The PDK used here is ASAP7 with modified .lib files: the timing, capacitance and power values were changed, while the .lef, .gds and wire RC files are unchanged. All results below are for the modified .lib, and differ from what the original PDK gives.

**src/rtl/alu_req_arbiter.sv**
```systemverilog
// Two-port round-robin front end for a shared ALU.
// Filters unsupported opcodes, issues one op at a time, returns results.
module alu_req_arbiter #(
  parameter int DATA_W = 8
) (
  input  logic              clk,
  input  logic              rst_n,

  input  logic              req0_valid,
  output logic              req0_ready,
  input  logic [1:0]        req0_mode,
  input  logic [2:0]        req0_op,
  input  logic [DATA_W-1:0] req0_a,
  input  logic [DATA_W-1:0] req0_b,

  input  logic              req1_valid,
  output logic              req1_ready,
  input  logic [1:0]        req1_mode,
  input  logic [2:0]        req1_op,
  input  logic [DATA_W-1:0] req1_a,
  input  logic [DATA_W-1:0] req1_b,

  output logic              rsp0_valid,
  input  logic              rsp0_ready,
  output logic [DATA_W-1:0] rsp0_data,
  output logic              rsp0_err,

  output logic              rsp1_valid,
  input  logic              rsp1_ready,
  output logic [DATA_W-1:0] rsp1_data,
  output logic              rsp1_err,

  output logic              alu_en,
  output logic              alu_a_en,
  output logic              alu_b_en,
  output logic [2:0]        alu_a_op,
  output logic [1:0]        alu_b_op,
  output logic [DATA_W-1:0] alu_a,
  output logic [DATA_W-1:0] alu_b,
  input  logic [DATA_W-1:0] alu_c
);

  typedef enum logic [1:0] {
    S_IDLE,
    S_ISSUE,
    S_CAPTURE,
    S_RESP
  } state_t;

  state_t r_state;
  state_t w_next;

  logic              r_last;
  logic              r_gid;
  logic [1:0]        r_mode;
  logic [2:0]        r_op;
  logic [DATA_W-1:0] r_a;
  logic [DATA_W-1:0] r_b;
  logic [DATA_W-1:0] r_data;
  logic              r_err;

  logic              w_any;
  logic              w_gnt;
  logic              w_hs;
  logic              w_legal;
  logic              w_rsp_hs;
  logic              w_issue;
  logic              w_resp;
  logic [1:0]        w_mode;
  logic [2:0]        w_op;
  logic [DATA_W-1:0] w_a;
  logic [DATA_W-1:0] w_b;

  // On a tie the requester that did not win last time goes next.
  always_comb begin
    w_any = req0_valid | req1_valid;
    w_gnt = 1'b0;
    if (req0_valid && req1_valid) begin
      w_gnt = ~r_last;
    end else if (req1_valid) begin
      w_gnt = 1'b1;
    end
    w_mode = w_gnt ? req1_mode : req0_mode;
    w_op   = w_gnt ? req1_op   : req0_op;
    w_a    = w_gnt ? req1_a    : req0_a;
    w_b    = w_gnt ? req1_b    : req0_b;
  end

  always_comb begin
    w_hs       = (r_state == S_IDLE) && w_any;
    req0_ready = w_hs && !w_gnt;
    req1_ready = w_hs &&  w_gnt;
  end

  always_comb begin
    w_legal = 1'b0;
    case (w_mode)
      2'b01:   w_legal = (w_op != 3'd7);
      2'b10:   w_legal = (w_op <= 3'd2);
      2'b11:   w_legal = !w_op[2];
      default: w_legal = 1'b0;
    endcase
  end

  always_comb begin
    w_rsp_hs = (r_state == S_RESP)
             && (r_gid ? rsp1_ready : rsp0_ready);
  end

  always_comb begin
    w_next = r_state;
    unique case (r_state)
      S_IDLE: begin
        if (w_hs) begin
          w_next = w_legal ? S_ISSUE : S_RESP;
        end
      end
      S_ISSUE:   w_next = S_CAPTURE;
      S_CAPTURE: w_next = S_RESP;
      S_RESP: begin
        if (w_rsp_hs) begin
          w_next = S_IDLE;
        end
      end
      default:   w_next = S_IDLE;
    endcase
  end

  always_ff @(posedge clk) begin
    if (!rst_n) begin
      r_state <= S_IDLE;
    end else begin
      r_state <= w_next;
    end
  end

  always_ff @(posedge clk) begin
    if (!rst_n) begin
      r_last <= 1'b1;
      r_gid  <= 1'b0;
      r_mode <= '0;
      r_op   <= '0;
      r_a    <= '0;
      r_b    <= '0;
      r_data <= '0;
      r_err  <= 1'b0;
    end else begin
      if (w_hs) begin
        r_gid  <= w_gnt;
        r_last <= w_gnt;
        r_mode <= w_mode;
        r_op   <= w_op;
        r_a    <= w_a;
        r_b    <= w_b;
        r_data <= '0;
        r_err  <= !w_legal;
      end
      if (r_state == S_CAPTURE) begin
        r_data <= alu_c;
        r_err  <= 1'b0;
      end
    end
  end

  // ALU lines are quiet except for the single issue cycle.
  always_comb begin
    w_issue  = (r_state == S_ISSUE);
    alu_en   = w_issue;
    alu_a_en = w_issue && r_mode[0];
    alu_b_en = w_issue && r_mode[1];
    alu_a_op = alu_a_en ? r_op : '0;
    alu_b_op = alu_b_en ? r_op[1:0] : '0;
    alu_a    = w_issue ? r_a : '0;
    alu_b    = w_issue ? r_b : '0;
  end

  always_comb begin
    w_resp     = (r_state == S_RESP);
    rsp0_valid = w_resp && !r_gid;
    rsp1_valid = w_resp &&  r_gid;
    rsp0_data  = rsp0_valid ? r_data : '0;
    rsp1_data  = rsp1_valid ? r_data : '0;
    rsp0_err   = rsp0_valid && r_err;
    rsp1_err   = rsp1_valid && r_err;
  end

endmodule

```
**config.mk**
```make
export PLATFORM = asap7
export DESIGN_NAME = alu_req_arbiter
export DESIGN_NICKNAME = d
export VERILOG_FILES = /design/src/rtl/alu_req_arbiter.sv
export SDC_FILE = /design/constraint.sdc
export NUM_CORES = 1
export LEC_CHECK = 0
export BUFFER_PORTS_ARGS = -buffer_cell BUFx2_ASAP7_75t_R
export CORE_MARGIN = 1
export CORE_UTILIZATION = 44
export CORNER = TC
export DETAILED_ROUTE_END_ITERATION = 6
export HOLD_SLACK_MARGIN = 2.0
export PLACE_DENSITY = 0.78
export REMOVE_ABC_BUFFERS = 1
export SYNTH_ARGS = -nofsm -noshare
export SYNTH_HDL_FRONTEND = slang
export SYNTH_SLANG_ARGS = --single-unit
export TC_NLDM_LIB_FILES = /design/modified/asap7sc7p5t_AO_RVT_TT_nldm_211120.lib /design/modified/asap7sc7p5t_INVBUF_RVT_TT_nldm_220122.lib /design/modified/asap7sc7p5t_OA_RVT_TT_nldm_211120.lib /design/modified/asap7sc7p5t_SIMPLE_RVT_TT_nldm_211120.lib /design/modified/asap7sc7p5t_SEQ_RVT_TT_nldm_220123.lib
```
**constraint.sdc**
```tcl
# times in ps, capacitances in fF
create_clock -name clk -period 365 [get_ports clk]
set_clock_uncertainty 20 [all_clocks]
set_input_delay 109.5 -clock clk [delete_from_list [all_inputs] [get_ports clk]]
set_output_delay 109.5 -clock clk [all_outputs]
set_load 2 [all_outputs]
```
**asap7_excerpts/config.mk**
```make
# From asap7/config.mk (excerpt)
# The design's config.mk overrides what is set with ?=.
export DONT_USE_CELLS          = *x1p*_ASAP7* *xp*_ASAP7*
export DONT_USE_CELLS          += SDF* ICG*
export PLACE_DENSITY ?= 0.60
export MIN_ROUTING_LAYER       ?= M2
export MIN_CLK_ROUTING_LAYER   ?= M4
export MAX_ROUTING_LAYER       ?= M7
```
**asap7_excerpts/tech.lef**
```lef
# From asap7/lef/asap7_tech_1x_201209.lef (excerpt)
LAYER M1
  TYPE ROUTING ;
  DIRECTION VERTICAL ;
  PITCH 0.036 ;
  WIDTH 0.018 ;
END M1
LAYER M2
  TYPE ROUTING ;
  DIRECTION HORIZONTAL ;
  WIDTH 0.018 ;
  PITCH 0.045 0.036 ;
END M2
LAYER M3
  TYPE ROUTING ;
  DIRECTION VERTICAL ;
  PITCH 0.036 ;
  WIDTH 0.018 ;
END M3
LAYER M4
  TYPE ROUTING ;
  DIRECTION HORIZONTAL ;
  PITCH 0.048 ;
  WIDTH 0.024 ;
END M4
LAYER M5
  TYPE ROUTING ;
  DIRECTION VERTICAL ;
  PITCH 0.048 ;
  WIDTH 0.024 ;
END M5
LAYER M6
  TYPE ROUTING ;
  DIRECTION HORIZONTAL ;
  PITCH 0.064 ;
  WIDTH 0.032 ;
END M6
LAYER M7
  TYPE ROUTING ;
  DIRECTION VERTICAL ;
  PITCH 0.064 ;
  WIDTH 0.032 ;
  TYPE ROUTING ;
  DIRECTION VERTICAL ;
END M7
# From asap7/lef/asap7sc7p5t_28_R_1x_220121a.lef (excerpt)
SITE asap7sc7p5t
  CLASS CORE ;
  SIZE 0.054 BY 0.270 ;
END asap7sc7p5t
```
**asap7_excerpts/setRC.tcl**
```tcl
# From asap7/setRC.tcl (excerpt)
# kohm/um and fF/um, for estimates until the routed wires are extracted.
set_layer_rc -layer M2 -resistance 4.62311E-02 -capacitance 1.84542E-01
set_layer_rc -layer M3 -resistance 3.63251E-02 -capacitance 1.53955E-01
set_layer_rc -layer M4 -resistance 2.03083E-02 -capacitance 1.89434E-01
set_layer_rc -layer M5 -resistance 1.93005E-02 -capacitance 1.71593E-01
set_layer_rc -layer M6 -resistance 1.18619E-02 -capacitance 1.76146E-01
set_layer_rc -layer M7 -resistance 1.25311E-02 -capacitance 1.47030E-01
set_wire_rc -signal -resistance 3.23151E-02 -capacitance 1.73323E-01
set_wire_rc -clock -resistance 5.13971E-02 -capacitance 1.44549E-01
```
**asap7_excerpts/modified/cells.lib**
```liberty
/* Modified .lib (not the original ASAP7 values) */
/* An excerpt, not the whole library; the values are the modified ones that the flow read. It holds,
   for a selection of cell families, the type with the most instances after synthesis (run 1). Some
   cells of the worst setup path after synthesis (run 1) are included. Some of that path's arcs have
   their delay table, with only the index points near the path's slews and loads. The other tables
   are samples, cut to their first index points. All files have the units and conditions of the
   first. Everything else is left out. */
/* /design/modified/asap7sc7p5t_AO_RVT_TT_nldm_211120.lib (modified) */
library (asap7sc7p5t_AO_RVT_TT_nldm_211120) {
  delay_model : table_lookup;
  capacitive_load_unit (1,ff);
  leakage_power_unit : "1pW";
  time_unit : "1ps";
  voltage_unit : "1V";
  input_threshold_pct_fall : 50;
  input_threshold_pct_rise : 50;
  nom_voltage : 0.7;
  output_threshold_pct_fall : 50;
  output_threshold_pct_rise : 50;
  slew_lower_threshold_pct_fall : 10;
  slew_lower_threshold_pct_rise : 10;
  slew_upper_threshold_pct_fall : 90;
  slew_upper_threshold_pct_rise : 90;
  lu_table_template (delay_template_7x7_x1) {
    variable_1 : input_net_transition;
    variable_2 : total_output_net_capacitance;
  }
  power_lut_template (power_template_7x7_x1) {
    variable_1 : input_transition_time;
    variable_2 : total_output_net_capacitance;
  }
  cell (AO222x2_ASAP7_75t_R) {
    area : 0.17496;
    leakage_power () {
      value : 104.6;
    }
    pin (Y) {
      direction : output;
      function : "(A1 * A2) + (B1 * B2) + (C1 * C2)";
      timing () {
        related_pin : "A1";
        timing_sense : positive_unate;
        timing_type : combinational;
        cell_rise (delay_template_7x7_x1) {
          index_1 ("5, 10");
          index_2 ("1.44, 2.88, 5.76");
          values ( \
            "38.5481, 44.6096, 54.6944", \
            "40.7302, 46.7864, 56.8918" \
          );
        }
      }
      internal_power () {
        related_pin : "C2";
        when : "(!A1 * !A2 * !B1 * !B2 * C1)";
        rise_power (power_template_7x7_x1) {
          index_1 ("5, 10, 20");
          index_2 ("1.44, 2.88, 5.76");
          values ( \
            "0.144831, 0.151095, 0.158245", \
            "0.14303, 0.149004, 0.156023", \
            "0.135843, 0.140151, 0.145853" \
          );
        }
      }
    }
    pin (A1) {
      direction : input;
      capacitance : 0.630153;
    }
    pin (A2) {
      direction : input;
      capacitance : 0.591866;
    }
    pin (B1) {
      direction : input;
      capacitance : 0.626058;
    }
    pin (B2) {
      direction : input;
      capacitance : 0.573903;
    }
    pin (C1) {
      direction : input;
      capacitance : 0.677516;
    }
    pin (C2) {
      direction : input;
      capacitance : 0.627655;
    }
  }
}
/* /design/modified/asap7sc7p5t_INVBUF_RVT_TT_nldm_220122.lib (modified) */
library (asap7sc7p5t_INVBUF_RVT_TT_nldm_211120) {
  lu_table_template (delay_template_7x7_x1) {
    variable_1 : input_net_transition;
    variable_2 : total_output_net_capacitance;
  }
  cell (BUFx2_ASAP7_75t_R) {
    area : 0.0729;
    leakage_power () {
      value : 53.2061;
    }
    pin (Y) {
      direction : output;
      function : "A";
      timing () {
        related_pin : "A";
        timing_sense : positive_unate;
        timing_type : combinational;
        cell_fall (delay_template_7x7_x1) {
          index_1 ("5, 10, 20, 40, 80, 160");
          index_2 ("5.76, 11.52");
          values ( \
            "39.6351, 53.9589", \
            "42.1624, 56.4869", \
            "47.3829, 61.8584", \
            "57.2844, 71.6666", \
            "71.1892, 85.7266", \
            "90.5218, 105.427" \
          );
        }
      }
    }
    pin (A) {
      direction : input;
      capacitance : 0.432766;
    }
  }
  cell (INVx1_ASAP7_75t_R) {
    area : 0.04374;
    leakage_power () {
      value : 27.1142;
    }
    pin (Y) {
      direction : output;
      function : "!A";
      timing () {
        related_pin : "A";
        timing_sense : negative_unate;
        timing_type : combinational;
        cell_rise (delay_template_7x7_x1) {
          index_1 ("40, 80");
          index_2 ("1.44, 2.88");
          values ( \
            "30.013, 40.9423", \
            "40.7788, 56.174" \
          );
        }
      }
    }
    pin (A) {
      direction : input;
      capacitance : 0.495942;
    }
  }
}
/* /design/modified/asap7sc7p5t_OA_RVT_TT_nldm_211120.lib (modified) */
library (asap7sc7p5t_OA_RVT_TT_nldm_211120) {
  lu_table_template (delay_template_7x7_x1) {
    variable_1 : input_net_transition;
    variable_2 : total_output_net_capacitance;
  }
  cell (OA211x2_ASAP7_75t_R) {
    area : 0.11664;
    leakage_power () {
      value : 95.0676;
    }
    pin (Y) {
      direction : output;
      function : "(A1 * B * C) + (A2 * B * C)";
      timing () {
        related_pin : "A1";
        timing_sense : positive_unate;
        timing_type : combinational;
        cell_rise (delay_template_7x7_x1) {
          index_1 ("5, 10");
          index_2 ("1.44, 2.88");
          values ( \
            "36.4689, 42.2727", \
            "38.4222, 44.2333" \
          );
        }
      }
    }
    pin (A1) {
      direction : input;
      capacitance : 0.429521;
    }
    pin (A2) {
      direction : input;
      capacitance : 0.454879;
    }
    pin (B) {
      direction : input;
      capacitance : 0.346555;
    }
    pin (C) {
      direction : input;
      capacitance : 0.35592;
    }
  }
}
/* /design/modified/asap7sc7p5t_SIMPLE_RVT_TT_nldm_211120.lib (modified) */
library (asap7sc7p5t_SIMPLE_RVT_TT_nldm_211120) {
  lu_table_template (delay_template_7x7_x1) {
    variable_1 : input_net_transition;
    variable_2 : total_output_net_capacitance;
  }
  power_lut_template (power_template_7x7_x1) {
    variable_1 : input_transition_time;
    variable_2 : total_output_net_capacitance;
  }
  cell (AND2x2_ASAP7_75t_R) {
    area : 0.08748;
    leakage_power () {
      value : 97.3609;
    }
    pin (Y) {
      direction : output;
      function : "(A * B)";
      timing () {
        related_pin : "A";
        timing_sense : positive_unate;
        timing_type : combinational;
        cell_rise (delay_template_7x7_x1) {
          index_1 ("5, 10, 20");
          index_2 ("1.44, 2.88");
          values ( \
            "21.9762, 26.0286", \
            "23.3461, 27.3862", \
            "25.9569, 29.9901" \
          );
        }
      }
      internal_power () {
        related_pin : "B";
        rise_power (power_template_7x7_x1) {
          index_1 ("5, 10, 20");
          index_2 ("1.44, 2.88");
          values ( \
            "0.215369, 0.22512", \
            "0.211209, 0.220853", \
            "0.203716, 0.209313" \
          );
        }
      }
    }
    pin (A) {
      direction : input;
      capacitance : 0.517159;
    }
    pin (B) {
      direction : input;
      capacitance : 0.563165;
    }
  }
  cell (NAND2x1_ASAP7_75t_R) {
    area : 0.08748;
    leakage_power () {
      value : 40.1436;
    }
    pin (Y) {
      direction : output;
      function : "(!A) + (!B)";
      timing () {
        related_pin : "A";
        timing_sense : negative_unate;
        timing_type : combinational;
        cell_rise (delay_template_7x7_x1) {
          index_1 ("5, 10");
          index_2 ("0.72, 1.44, 2.88");
          values ( \
            "13.1789, 16.9435, 24.286", \
            "15.3575, 19.2456, 26.5636" \
          );
        }
      }
    }
    pin (A) {
      direction : input;
      capacitance : 0.930772;
    }
    pin (B) {
      direction : input;
      capacitance : 0.930911;
    }
  }
  cell (NOR2x1_ASAP7_75t_R) {
    area : 0.08748;
    leakage_power () {
      value : 27.9014;
    }
    pin (Y) {
      direction : output;
      function : "(!A * !B)";
      timing () {
        related_pin : "A";
        timing_sense : negative_unate;
        timing_type : combinational;
        cell_rise (delay_template_7x7_x1) {
          index_1 ("5, 10, 20");
          index_2 ("0.72, 1.44");
          values ( \
            "7.97669, 10.388", \
            "9.26898, 11.6994", \
            "11.3208, 14.0251" \
          );
        }
      }
    }
    pin (A) {
      direction : input;
      capacitance : 1.15156;
    }
    pin (B) {
      direction : input;
      capacitance : 1.16976;
    }
  }
  cell (OR2x2_ASAP7_75t_R) {
    area : 0.08748;
    leakage_power () {
      value : 109.636;
    }
    pin (Y) {
      direction : output;
      function : "(A) + (B)";
    }
    pin (A) {
      direction : input;
      capacitance : 0.511784;
    }
    pin (B) {
      direction : input;
      capacitance : 0.525972;
    }
  }
  cell (OR3x1_ASAP7_75t_R) {
    area : 0.08748;
    pin (Y) {
      direction : output;
      function : "(A) + (B) + (C)";
      timing () {
        related_pin : "C";
        timing_sense : positive_unate;
        timing_type : combinational;
        cell_fall (delay_template_7x7_x1) {
          index_1 ("20, 40");
          index_2 ("0.72, 1.44, 2.88");
          values ( \
            "34.902, 38.9248, 45.5615", \
            "39.0324, 43.0949, 49.7775" \
          );
        }
      }
    }
    pin (A) {
      direction : input;
      capacitance : 0.597424;
    }
    pin (B) {
      direction : input;
      capacitance : 0.558593;
    }
    pin (C) {
      direction : input;
      capacitance : 0.558881;
    }
  }
}
/* /design/modified/asap7sc7p5t_SEQ_RVT_TT_nldm_220123.lib (modified) */
library (asap7sc7p5t_SEQ_RVT_TT_nldm_220123) {
  lu_table_template (delay_template_7x7) {
    variable_1 : input_net_transition;
    variable_2 : total_output_net_capacitance;
  }
  power_lut_template (passive_power_template_7x1) {
    variable_1 : input_transition_time;
  }
  cell (DFFHQNx1_ASAP7_75t_R) {
    area : 0.2916;
    leakage_power () {
      value : 174.6;
    }
    pin (QN) {
      direction : output;
      function : "IQN";
      timing () {
        related_pin : "CLK";
        timing_sense : non_unate;
        timing_type : rising_edge;
        cell_fall (delay_template_7x7) {
          index_1 ("5, 10, 20");
          index_2 ("0.72, 1.44, 2.88");
          values ( \
            "67.6408, 75.4374, 87.8279", \
            "70.2316, 78.0261, 90.4178", \
            "75.106, 82.9027, 95.2919" \
          );
        }
      }
    }
    pin (CLK) {
      direction : input;
      capacitance : 0.569683;
      internal_power () {
        when : "(!D * !QN)";
        fall_power (passive_power_template_7x1) {
          index_1 ("5, 10, 20");
          values ( \
            "0.786157, 0.781455, 0.773373" \
          );
        }
      }
    }
    pin (D) {
      direction : input;
      capacitance : 0.670586;
    }
    ff (IQN,IQNN) {
      clocked_on : "CLK";
      next_state : "!D";
    }
  }
}
```
# results with the modified .lib
Yosys cells after proc, flatten, opt, wreduce, memory -nomap -nowiden
Cells that the tools add are included.

operators by class
  bitwise operators = 3
  eq/ne operators = 9
  reduce and logical (&&, ||, !) cells = 19
  $add $sub $neg = 0
  shifts and indexed selects = 0
  magnitude comparators = 1
  multiplexer cells = 20
  divide/modulo/power cells = 0
  multiply operators = 0

operator list
  cell                  count
  $mux W8               8
  $logic_and A1 B1 Y1   11
  $mux W2               5
  $eq A2 B2 Y1 const B  4
  $pmux W2 S4           1
  $mux W3               2
  $eq A2 B1 Y1 const B  2
  $logic_not A1 Y1      4
  $ne A2 B2 Y1 const B  2
  $le A3 B2 Y1 const B  1
  $mux W1               3
  $ne A3 B3 Y1 const B  1
  $pmux W1 S3           1
  $logic_not A2 Y1      1
  $not A1 Y1            2
  $reduce_and A2 Y1     1
  $reduce_bool A2 Y1    1
  $reduce_or A2 Y1      1
  $or A1 B1 Y1          1

word-level totals
  bits in writable memories = 0
  memory bits (read-only) = 0
  memories = 0
  output and inout port bits = 46
  latch bits = 0
  flip-flop bits (word level) = 34

Depth between registers and ports, before layout
Gate-level depths: netlist (run 1).

  depth in word-level cells = 8
  depth in mapped cells = 7

Least setup slack after synthesis (run 1)
OpenSTA, ideal clock, no wires.

  path type = register -> output
  start = reg r_state[1]
  end = out rsp1_valid
  stages on the path, launching flop included = 5
  path slack = -42.1 ps
  required time = 235.5 ps
  data arrival time = 277.6 ps
  path buffers = 2
  cells stage by stage = DFFHQNx1 > BUFx2 > OR3x1 > BUFx2 > INVx1

on the way
  word-level cells in the longest chain between the ends = 2

ends and longest elaborated chain
  what                    line  RTL
  from (decl)             50    state_t r_state;
  from (signal assigned)  133   r_state <= w_next;
  $eq A2 B2 Y1            178   w_resp = (r_state == S_RESP);
  $logic_and A1 B1 Y1     180   rsp1_valid = w_resp && r_gid;
  to (decl)               28    output logic rsp1_valid,

Every way passes these cells.

Final worst setup path (run 1)
  start = reg r_state[0]
  end = out alu_b_op[1]

on the way
  word-level cells in the longest chain between the ends = 3

ends and longest elaborated chain
  what                 line  RTL
  $eq A2 B1 Y1         167   w_issue = (r_state == S_ISSUE);
  $logic_and A1 B1 Y1  170   alu_b_en = w_issue && r_mode[1];
  $mux W2              172   alu_b_op = alu_b_en ? r_op[1:0] : '0;
  to (decl)            37    output logic [1:0] alu_b_op,

Every way passes these cells.

Use of the excerpt's cells after synthesis (run 1)
instances and area
  cell                           count  total area (um^2)
  DFFHQNx1                       34     9.914
  AND2x2                         32     2.799
  NOR2x1                         31     2.712
  INVx1                          29     1.268
  AO222x2                        16     2.799
  BUFx2                          15     1.094
  NAND2x1                        8      0.700
  OR2x2                          6      0.525
  OR3x1                          6      0.525
  OA211x2                        5      0.583
  types not in the excerpt (15)  58     6.444
  all cells                      240    29.364

Slew, load and delay along the worst setup path after synthesis (run 1)
OpenSTA, ideal clock, no wires.

launch
  path type = register -> output
  clock arrival at the launching flip-flop = 0.0 ps

arcs
  cell      timing arc  edge in and out  input transition (ps)  fanout  load (fF)  cell delay (ps)
  DFFHQNx1  CLK->QN     rise->fall       0.0                    4       2.51       82.0
  BUFx2     A->Y        fall->fall       48.3                   10      6.32       61.5
  OR3x1     C->Y        fall->fall       39.0                   1       0.43       37.2
  BUFx2     A->Y        fall->fall       11.9                   10      11.00      56.2
  INVx1     A->Y        fall->rise       60.3                   1       2.00       40.6

end of the path
  data arrival time = 277.6 ps
  required time = 235.5 ps
  path slack = -42.1 ps

# results with the modified .lib
==> flow_summary_export.csv, run 1 <==
group,metric,value,unit
power_and_ir_drop,pwr_density_cell,9284,mW/mm²
power_and_ir_drop,ir_worst_vdd,2.729,mV
setup_path,crit_family,"buffers and inverters",
detailed_routing,post_drt_wl_per_cell,1.761,µm
clock_tree,cts.clk_slew.worst_paths,45,ps
setup_path,cp_slowest_cell,"DFFHQNx1",
layout,diodes,0,
clock_tree,htree_num_levels,2,
global_route,grt_max_degree,24,
logic_synthesis,synth_common_cells,"34 x DFFHQNx1, 32 x AND2x2, 31 x NOR2x1",
layout,area_delta_synth_final,49.45,%
logic_synthesis,synth_top_area_share,33.76,%
timing,drv_slew,0,
detailed_routing,via_count,2586,
timing,clock.fmax,2.125,GHz
logic_synthesis,synth.distinct_cells,25,
global_route,grtUsageTotal,8.603,%
logic_synthesis,ys_ff_latch,34,
floorplanning,fp-row-count,29,
timing,fin_crit,470.5,ps
setup_path,r2r_slack,-11,ps
detailed_routing,drc_errors,0,
run_status,status,"finished with violations",
floorplanning,dieArea,103.4,µm²
timing,rsz0062_at_grt,"true",
logic_synthesis,synthCells,240,
power_and_ir_drop,combPwrFrac,37.4,%
setup_path,worst_setup_path_start_kind,"register",
power_and_ir_drop,p_int,0.0002964,W
power_and_ir_drop,netSwitchingPower,0.0001111,W
global_route,grt_pass1_wl,1134,µm
layout,drive_above_1_share,62.50,%
power_and_ir_drop,sw_frac_of_total,27.26,%
detailed_routing,firstDrtPassIters,3,
setup_path,crit_path_frequent_cell,"BUFx6f",
setup_path,crit_buf_inv,4,
floorplanning,initial_core_util,46.30,%
logic_synthesis,synth_seq_area_share,33.76,%
timing,hold_viol,0,
place,hpwlAfterDp,548.7,µm
setup_path,r2r.worst_path.cells,7,
setup_path,cpPeakStageDelay,91,ps
layout,finalCoreUtilization,69.20,%
setup_path,arrival,341,ps
power_and_ir_drop,clkPwrFrac,16.4,%
clock_tree,cts_buffer_depth,2,
floorplanning,io_pins,102,
logic_synthesis,netlist_area,29.36,µm²
logic_synthesis,synth_ff_type,"DFFHQNx1",
min_path,hold_path_class,"in2reg",
setup_path,crit_chain,"BUFx3 > BUFx6f > OR3x1 > OR2x2 > INVx2 > BUFx6f",
clock_tree,cts_made_buffers,5,
timing,setup_ws,-105.5,ps
timing,fin_crit_sh,128.9,%
power_and_ir_drop,p_leak,24.90,nW
setup_path,crit_path_end,"alu_b_op[1]",
setup_path,r2r_start,"r_state[1]$_SDFFE_PN0P_",
setup_path,rr_endpoint,"r_a[6]$_SDFFE_PN0P_",
clock_tree,root_buffer,"BUFx2",
floorplanning,core-area,63.42,µm²
logic_synthesis,ys_warn_count,1,
detailed_routing,drt.antenna.violating_nets,0,
setup_path,endpoint_kind,"primary output",
flow_run,drv_cap,0,
detailed_routing,wirelength,736,µm
place,gp_congestion,0.5321,
timing,setup_viol_count_final,62,
floorplanning,die_x,10.17,µm
logic_synthesis,synthArstFlopShare,0,%
timing,fin_tns_setup,-4204,ps
global_route,grt_pass1_vias,2675,
setup_path,worstSetupPathDepth,6,
clock_tree,clkSinkCount,34,
clock_tree,clkLatencyLatePin,77,ps
setup_path,cp.required,236,ps
layout,nets,416,
global_route,grt-ovfl-total,0,
run_status,violations,"setup timing",
floorplanning,fp.dieH,10.17,µm
logic_synthesis,yosys.area.top_type,"DFFHQNx1",
place,port_buffers,101,
logic_synthesis,syn_avg_cell_area,0.1224,µm²
timing,max_slew_margin,74.60,%
timing,worstMarginPinSlew,81.27,ps
logic_synthesis,synth.most_common_cell,"DFFHQNx1",
setup_path,startpoint,"r_state[0]$_SDFFE_PN0P_",
clock_tree,cts_tree,"done",
detailed_routing,vias_per_cell,6.187,
setup_path,worstSetupPathType,"reg2out",
setup_path,path_max_fanout,3,
power_and_ir_drop,pwr-share-seq,46.1,%
logic_synthesis,synthTopCellsByArea,"DFFHQNx1 34%, AND2x2 9.5%, AO222x2 9.5%",
detailed_routing,drt_iter0_markers,62,
[cell families (layout without fill, tap and decap cells)]
group / after synthesis / in the layout / share of synthesized area (%)
AND/OR/NAND/NOR: 106 / 107 / 32.37
buffers and inverters: 52 / 171 / 12.31
AO/OA/AOI/OAI: 48 / 48 / 21.55
flip-flops: 34 / 34 / 33.76
[timing repair]
action | CTS | global route
gates cloned | 4 | 1
setup endpoints to repair | 46 | 63
pin swaps | 10 | 7
setup buffers | 5 | 4
resized for setup | 100 | 18
hold buffers | 0 | 0
[registers in the layout, indices dropped and copies added (netlist names)]
name     count
r_err        1
r_b          8
r_a          8
r_last       1
r_mode       2
r_data       8
r_op         3
r_state      2
r_gid        1
[worst reg2reg max path, stage delays in order (launching register included)]
cell and delay, ps:
DFFHQNx2 124, AND2x4 37, OA21x2 31, AND2x4 28, BUFx12f 28, BUFx12f 28, AO222x2 63, AND2x2 26
[cells in the final DEF, fill, tap and decap left out, types with 6 or more instances in the layout]
cell and count:
INVx1 23, DFFHQNx1 33, AO21x1 7, NOR2x2 6
AND3x1 17, BUFx6f 34, NAND2x1 7, BUFx3 40
AND2x2 31, AO32x1 8, NOR2x1 25, AO222x2 16
BUFx2 60
[routing by layer]
layer | track usage (%) | vias to the layer above | routed length, µm
M4 | 2.901 | 71 | 76
M7 | 0 | - | 0
M1 | - | 1059 | -
M3 | 17.71 | 158 | 344
M5 | 4.492 | 2 | 68
M6 | 0 | 0 | 0
M2 | 16.89 | 1296 | 246
[layout make-up]
type	count	area, µm²
clock buffer	7	0.5978
fill	334	19.54
inverter	30	1.458
multi-input combinational	155	16.58
sequential	34	9.929
tap	58	1.691
timing repair buffer	134	13.63
[power by group through the flow]
stage,registers (W),logic (W),clock network [W]
after floorplan,0.000197,0.0000771,0
after global placement,0.000194,0.000125,0
after detailed placement,0.000194,0.000126,0
after CTS,0.000188,0.000147,0.0000677
after global routing,0.000189,0.000158,0.0000707
final,0.000188,0.000152,0.0000670
[worst min path at each step]
stage | from | endpoint | slack, ps | cells past startpoint
2_1_floorplan | r_last$_SDFFE_PN1P_ | r_last$_SDFFE_PN1P_ | 85 | 2
3_3_place_gp | r_last$_SDFFE_PN1P_ | r_last$_SDFFE_PN1P_ | 89 | 2
3_5_place_dp | r_last$_SDFFE_PN1P_ | r_last$_SDFFE_PN1P_ | 89 | 2
4_1_cts | rst_n | r_state[0]$_SDFFE_PN0P_ | 48 | 2
5_1_grt | rst_n | r_state[0]$_SDFFE_PN0P_ | 46 | 2
6_report | rst_n | r_state[0]$_SDFFE_PN0P_ | 51 | 2
[through the flow]
stage / std cells / cell area [µm²] / hold slack, ps / worst slack [ps] / total power [W]
5_1_grt: 418 / 43.89 / 45.53 / -120.1 / 0.0004177
6_report: 418 / 43.89 / 50.62 / -105.5 / 0.0004074
2_1_floorplan: 218 / 27.08 / 84.52 / -132.9 / 0.0002742
3_3_place_gp: 402 / 38.84 / 88.92 / -16.37 / 0.0003195
3_5_place_dp: 402 / 38.84 / 89.15 / -18.64 / 0.0003204
4_1_cts: 418 / 43.30 / 48.02 / -103.9 / 0.0004022
Note: power is estimated with default switching activity, not from simulation.
==> run 2, diff against run 1 <==
Settings changed: CELL_PAD_IN_SITES_DETAIL_PLACEMENT set to 1, CELL_PAD_IN_SITES_GLOBAL_PLACEMENT set to 2, CORE_UTILIZATION 44 to 26, PLACE_DENSITY 0.78 to not set, PLACE_DENSITY_LB_ADDON set to 0.1.
# results with the modified .lib
==> run 2 against run 1 <==
  * The flow still finishes with violations (setup timing)
  * First-iteration DRC count is 21% lower
  * Count of clock-buffer cells in the layout is 1 lower
  * Sequential share of layout area is 0.61 points lower
==> flow_summary_export.csv, run 2 (synthesized netlist as in run 1, its figures left out) <==
group,metric,value,unit
run_status,status,"finished with violations",
run_status,violations,"setup timing",
place,hpwlAfterDp,642.6,µm
global_route,grtUsageTotal,6.759,%
power_and_ir_drop,sw_frac_of_total,27.74,%
timing,fin_crit,483.2,ps
place,port_buffers,101,
global_route,grt_pass1_wl,1373,µm
floorplanning,fp.dieH,12.63,µm
setup_path,r2r_start,"r_state[0]$_SDFFE_PN0P_",
floorplanning,fp-row-count,39,
power_and_ir_drop,ir_worst_vdd,3.590,mV
power_and_ir_drop,p_leak,25.31,nW
setup_path,crit_path_end,"alu_b_op[0]",
power_and_ir_drop,netSwitchingPower,0.0001161,W
setup_path,rr_endpoint,"r_a[7]$_SDFFE_PN0P_",
floorplanning,io_pins,102,
power_and_ir_drop,clkPwrFrac,17.4,%
power_and_ir_drop,pwr_density_cell,9296,mW/mm²
timing,setup_ws,-118.2,ps
floorplanning,die_x,12.63,µm
global_route,grt_pass1_vias,2781,
layout,diodes,0,
layout,nets,421,
detailed_routing,wirelength,868,µm
detailed_routing,firstDrtPassIters,3,
clock_tree,root_buffer,"BUFx2",
timing,fin_crit_sh,132.4,%
setup_path,cp.required,236,ps
clock_tree,clkSinkCount,34,
layout,drive_above_1_share,61.92,%
timing,drv_slew,0,
layout,layout_commonest_cell,"BUFx2",
setup_path,r2r.worst_path.cells,8,
layout,reg_top3,"r_a: 8 flops, r_b: 8 flops, r_data: 8 flops",
setup_path,r2r_slack,-20,ps
detailed_routing,vias_per_cell,6.036,
timing,hold_viol,0,
power_and_ir_drop,pwr-share-seq,44.6,%
timing,worstMarginPinSlew,83.73,ps
clock_tree,cts.clk_slew.worst_paths,56,ps
clock_tree,cts_made_buffers,5,
power_and_ir_drop,p_int,0.0003025,W
detailed_routing,drt_iter0_markers,49,
detailed_routing,via_count,2674,
setup_path,endpoint_kind,"primary output",
floorplanning,core-area,111.5,µm²
detailed_routing,post_drt_wl_per_cell,1.959,µm
setup_path,worst_setup_path_start_kind,"register",
place,gp_congestion,0.5071,
timing,clock.fmax,2.070,GHz
floorplanning,initial_core_util,26.35,%
global_route,grt-ovfl-total,0,
global_route,grt_max_degree,19,
power_and_ir_drop,power,0.0004187,W
setup_path,worstSetupPathType,"reg2out",
clock_tree,htree_num_levels,2,
setup_path,arrival,354,ps
setup_path,startpoint,"r_state[0]$_SDFFE_PN0P_",
power_and_ir_drop,combPwrFrac,37.9,%
clock_tree,clkLatencyLatePin,80,ps
timing,setup_viol_count_final,66,
timing,fin_tns_setup,-5018,ps
setup_path,path_max_fanout,4,
detailed_routing,drt.antenna.violating_nets,0,
clock_tree,cts_buffer_depth,2,
min_path,hold_path_class,"in2reg",
timing,max_slew_margin,73.83,%
timing,rsz0062_at_grt,"true",
layout,area_delta_synth_final,53.38,%
detailed_routing,drc_errors,0,
floorplanning,dieArea,159.4,µm²
layout,most-common-layout-cells,"77 x BUFx2, 34 x BUFx6f, 34 x DFFHQNx1, 31 x AND2x2, 29 x NOR2x1",
flow_run,drv_cap,0,
clock_tree,cts_tree,"done",
[run 2: cell count changes in the layout (fill, tap and decap cells not counted), sizes merged]
cell and delta:
BUF +4, INV +1
[run 2: worst min-delay path by stage]
stage / slack [ps] / to / start / depth (start not counted)
2_1_floorplan: 85 / r_last$_SDFFE_PN1P_ / r_last$_SDFFE_PN1P_ / 2
3_3_place_gp: 92 / r_last$_SDFFE_PN1P_ / r_last$_SDFFE_PN1P_ / 2
3_5_place_dp: 91 / r_last$_SDFFE_PN1P_ / r_last$_SDFFE_PN1P_ / 2
4_1_cts: 49 / r_data[5]$_SDFFE_PN0P_ / alu_c[5] / 3
5_1_grt: 46 / r_data[5]$_SDFFE_PN0P_ / alu_c[5] / 3
6_report: 54 / r_data[2]$_SDFFE_PN0P_ / alu_c[2] / 3
[run 2: stage by stage]
step	cells	instance area (µm²)	setup slack, ps	utilization [%]	hold WS, ps
4_1_cts	443	44.22	-125.7	39.68	49.11
3_3_place_gp	423	39.57	-17.75	35.50	91.84
5_1_grt	443	45.04	-134.7	40.41	45.77
3_5_place_dp	423	39.57	-24.54	35.50	91.02
2_1_floorplan	218	27.08	-132.9	-	84.52
6_report	443	45.04	-118.2	40.41	53.53
[run 2: final cells by class]
class / instances / area, µm²
inverters: 30 / 1.429
flip-flops and latches: 34 / 9.914
multi-input cells: 155 / 16.40
repair buffers: 139 / 14.35
fillers: 739 / 66.41
well taps: 78 / 2.274
clock inverters: 1 / 0.1021
clock buffers: 6 / 0.5686
[run 2: timing repair]
action	in CTS	in global routing
endpoints found under the setup margin	58	78
hold buffers	0	0
cloned	4	2
setup buffers	9	3
resized for setup	78	23
pin swaps	4	18
[run 2: per-layer routing]
metal  vias up  part of all wire, %  GRT usage (%)  wire length [µm]
M5           0                  6.7          3.186                58
M6           0                    0              0                 0
M3         147                   47          13.22               406
M4          69                  7.3          2.417                63
M7           -                    0              0                 0
M2        1389                   39          14.30               340
M1        1069                    -              -                 -
[run 2: critical path: stages, from the launching register on]
cell	delay (ps)
DFFHQNx1	102
BUFx6f	43
BUFx6f	28
OR3x1	35
OR2x2	30
INVx2	12
BUFx6f	24
[run 2: power by group through the flow]
stage                     sequential [W]   clock, W  combinational [W]
final                           0.000187  0.0000730           0.000159
after CTS                       0.000187  0.0000755           0.000154
after global routing            0.000188  0.0000783           0.000167
after detailed placement        0.000195          0           0.000130
after floorplan                 0.000197          0          0.0000771
after global placement          0.000194          0           0.000129
==> run 3, diff against run 2 <==
Settings changed: GPL_TIMING_DRIVEN set to 1, MAX_ROUTING_LAYER set to M5.
# results with the modified .lib
==> run 3 against run 2 <==
  * The flow still finishes with violations (setup timing)
  * First-iteration DRC count fell by 18%
  * Clock power rose by 7.3%
  * Fmax fell by 0.89%
  * Count of clock-buffer cells in the layout did not move
  * Power rose by 3.4%
  * Final cell count rose by 0.90%
  * Setup slack got worse by 4.4 ps
  * Sequential power barely moved
  * Largest cell class unchanged
==> flow_summary_export.csv, run 3 (synthesized netlist as in run 1, its figures left out) <==
group,metric,value,unit
setup_path,cp.required,236,ps
timing,fin_crit_sh,133.6,%
power_and_ir_drop,p_int,0.0003106,W
floorplanning,fp.dieH,12.63,µm
min_path,hold_path_class,"in2reg",
clock_tree,root_buffer,"BUFx2",
min_path,hp-start,"alu_c[5]",
floorplanning,die_x,12.63,µm
timing,worstMarginPinSlew,82.05,ps
setup_path,cpPeakStageDelay,103,ps
place,placed_cells,423,
floorplanning,io_pins,102,
layout,drive_above_1_share,63.96,%
clock_tree,htree_num_levels,2,
setup_path,arrival,358,ps
power_and_ir_drop,ir_worst_vdd,2.983,mV
run_status,violations,"setup timing",
floorplanning,fp-row-count,39,
global_route,grt_max_degree,19,
setup_path,crit_family,"buffers and inverters",
timing,rsz0062_at_grt,"true",
power_and_ir_drop,clkPwrFrac,18.1,%
setup_path,crit_path_frequent_cell,"BUFx6f",
timing,clock.fmax,2.051,GHz
setup_path,cp_slowest_cell,"DFFHQNx1",
timing,max_slew_margin,74.36,%
layout,layout_commonest_cell,"BUFx2",
power_and_ir_drop,sw_frac_of_total,28.28,%
timing,fin_crit,487.5,ps
setup_path,r2r_slack,-24,ps
place,gp_congestion,0.5611,
detailed_routing,post_drt_wl_per_cell,1.913,µm
detailed_routing,vias_per_cell,5.996,
power_and_ir_drop,pwr_density_cell,9282,mW/mm²
setup_path,worst_setup_path_start_kind,"register",
detailed_routing,firstDrtPassIters,3,
global_route,grt-ovfl-total,0,
place,port_buffers,101,
power_and_ir_drop,netSwitchingPower,0.0001225,W
timing,setup_viol_count_final,67,
min_path,holdPathEnd,"r_data[5]$_SDFFE_PN0P_",
floorplanning,core-area,111.5,µm²
detailed_routing,via_count,2680,
power_and_ir_drop,p_leak,26.74,nW
detailed_routing,drt.antenna.violating_nets,0,
clock_tree,ctsHoldBuffers,0,
setup_path,crit_buf_inv,3,
clock_tree,cts_buffer_depth,2,
min_path,whs_path_depth,3,
setup_path,worstSetupPathType,"reg2out",
layout,area_delta_synth_final,58.89,%
flow_run,drv_cap,0,
floorplanning,dieArea,159.4,µm²
detailed_routing,drt_iter0_markers,40,
setup_path,worstSetupPathDepth,5,
power_and_ir_drop,combPwrFrac,38.6,%
clock_tree,clkSinkCount,34,
timing,drv_slew,0,
clock_tree,clkLatencyLatePin,81,ps
layout,reg_top3,"r_a: 8 flops, r_b: 8 flops, r_data: 8 flops",
layout,instances_no_fill,447,
layout,most-common-layout-cells,"60 x BUFx2, 40 x BUFx6f, 38 x BUFx3, 34 x DFFHQNx1, 31 x AND2x2",
detailed_routing,drc_errors,0,
clock_tree,cts.clk_slew.worst_paths,61,ps
global_route,grt_pass1_wl,1342,µm
clock_tree,cts_tree,"done",
run_status,status,"finished with violations",
setup_path,startpoint,"r_state[0]$_SDFFE_PN0P_",
global_route,grt_pass1_vias,2687,
timing,hold_viol,0,
timing,setup_ws,-122.5,ps
clock_tree,cts_made_buffers,5,
global_route,grtUsageTotal,8.526,%
setup_path,endpoint_kind,"primary output",
setup_path,r2r.worst_path.cells,8,
layout,finalCoreUtilization,41.86,%
timing,fin_tns_setup,-5271,ps
layout,nets,424,
setup_path,path_max_fanout,7,
setup_path,rr_endpoint,"r_a[7]$_SDFFE_PN0P_",
place,hpwlAfterDp,640.6,µm
setup_path,r2r_start,"r_state[0]$_SDFFE_PN0P_",
floorplanning,initial_core_util,26.35,%
setup_path,crit_chain,"BUFx3 > OR3x1 > BUFx6f > NOR2x1 > BUFx6f",
layout,diodes,0,
power_and_ir_drop,pwr-share-seq,43.3,%
detailed_routing,wirelength,855,µm
[run 3: final cells by class]
cell class | count | area (µm²)
Multi-Input combinational cell | 155 | 16.84
Sequential cell | 34 | 9.914
Inverter | 30 | 1.473
Timing Repair Buffer | 142 | 15.38
Fill cell | 720 | 64.79
Clock inverter | 2 | 0.2041
Clock buffer | 6 | 0.5686
Tap cell | 78 | 2.274
[run 3: worst max-delay path by stage]
stage / endpoint
after floorplan: alu_b_op[0]
after global placement: alu_en
after detailed placement: alu_en
after CTS: rsp1_data[1]
after global routing: rsp1_data[6]
final: rsp1_data[6]
[run 3: metal layers]
metal | routed length [µm] | vias to the layer above | share of wire, % | track usage (%)
M2 | 370 | 1390 | 43 | 14.71
M6 | 0 | 0 | 0 | -
M3 | 379 | 143 | 44 | 12.39
M5 | 58 | 0 | 6.8 | 3.160
M4 | 47 | 71 | 5.5 | 1.875
M7 | 0 | - | 0 | -
M1 | - | 1076 | - | -
[run 3: power groups by stage]
stage	Sequential [W]	Combinational, W	Clock (W)
after CTS	0.000187	0.000157	0.0000804
after detailed placement	0.000194	0.000129	0
final	0.000188	0.000167	0.0000783
after global placement	0.000194	0.000129	0
after global routing	0.000189	0.000175	0.0000837
after floorplan	0.000197	0.0000771	0
[run 3: worst register-to-register path: cells and delay by family, from the launching register on]
kind | cells | stage delay [ps]
DFF | 1 | 104
buffers and inverters | 3 | 97
AOI/OAI and AO/OA | 2 | 78
and+or+nand+nor | 3 | 77
[run 3: stage by stage]
step	hold slack, ps	instance area, µm²	worst slack, ps	total power (W)
final	49.46	46.66	-122.5	0.0004330
after global routing	42.91	46.66	-147.2	0.0004472
after CTS	46.03	45.14	-128.4	0.0004240
after detailed placement	91.26	39.57	-22.89	0.0003239
after global placement	91.84	39.57	-17.77	0.0003238
after floorplan	84.52	27.08	-132.9	0.0002742
[run 3: timing repair]
item                                    4_1_cts  5_1_grt
endpoints found under the setup margin       53       78
setup buffers                                 8        3
pin swaps                                     5       16
gates cloned                                  5        2
gates resized for setup                     110       25
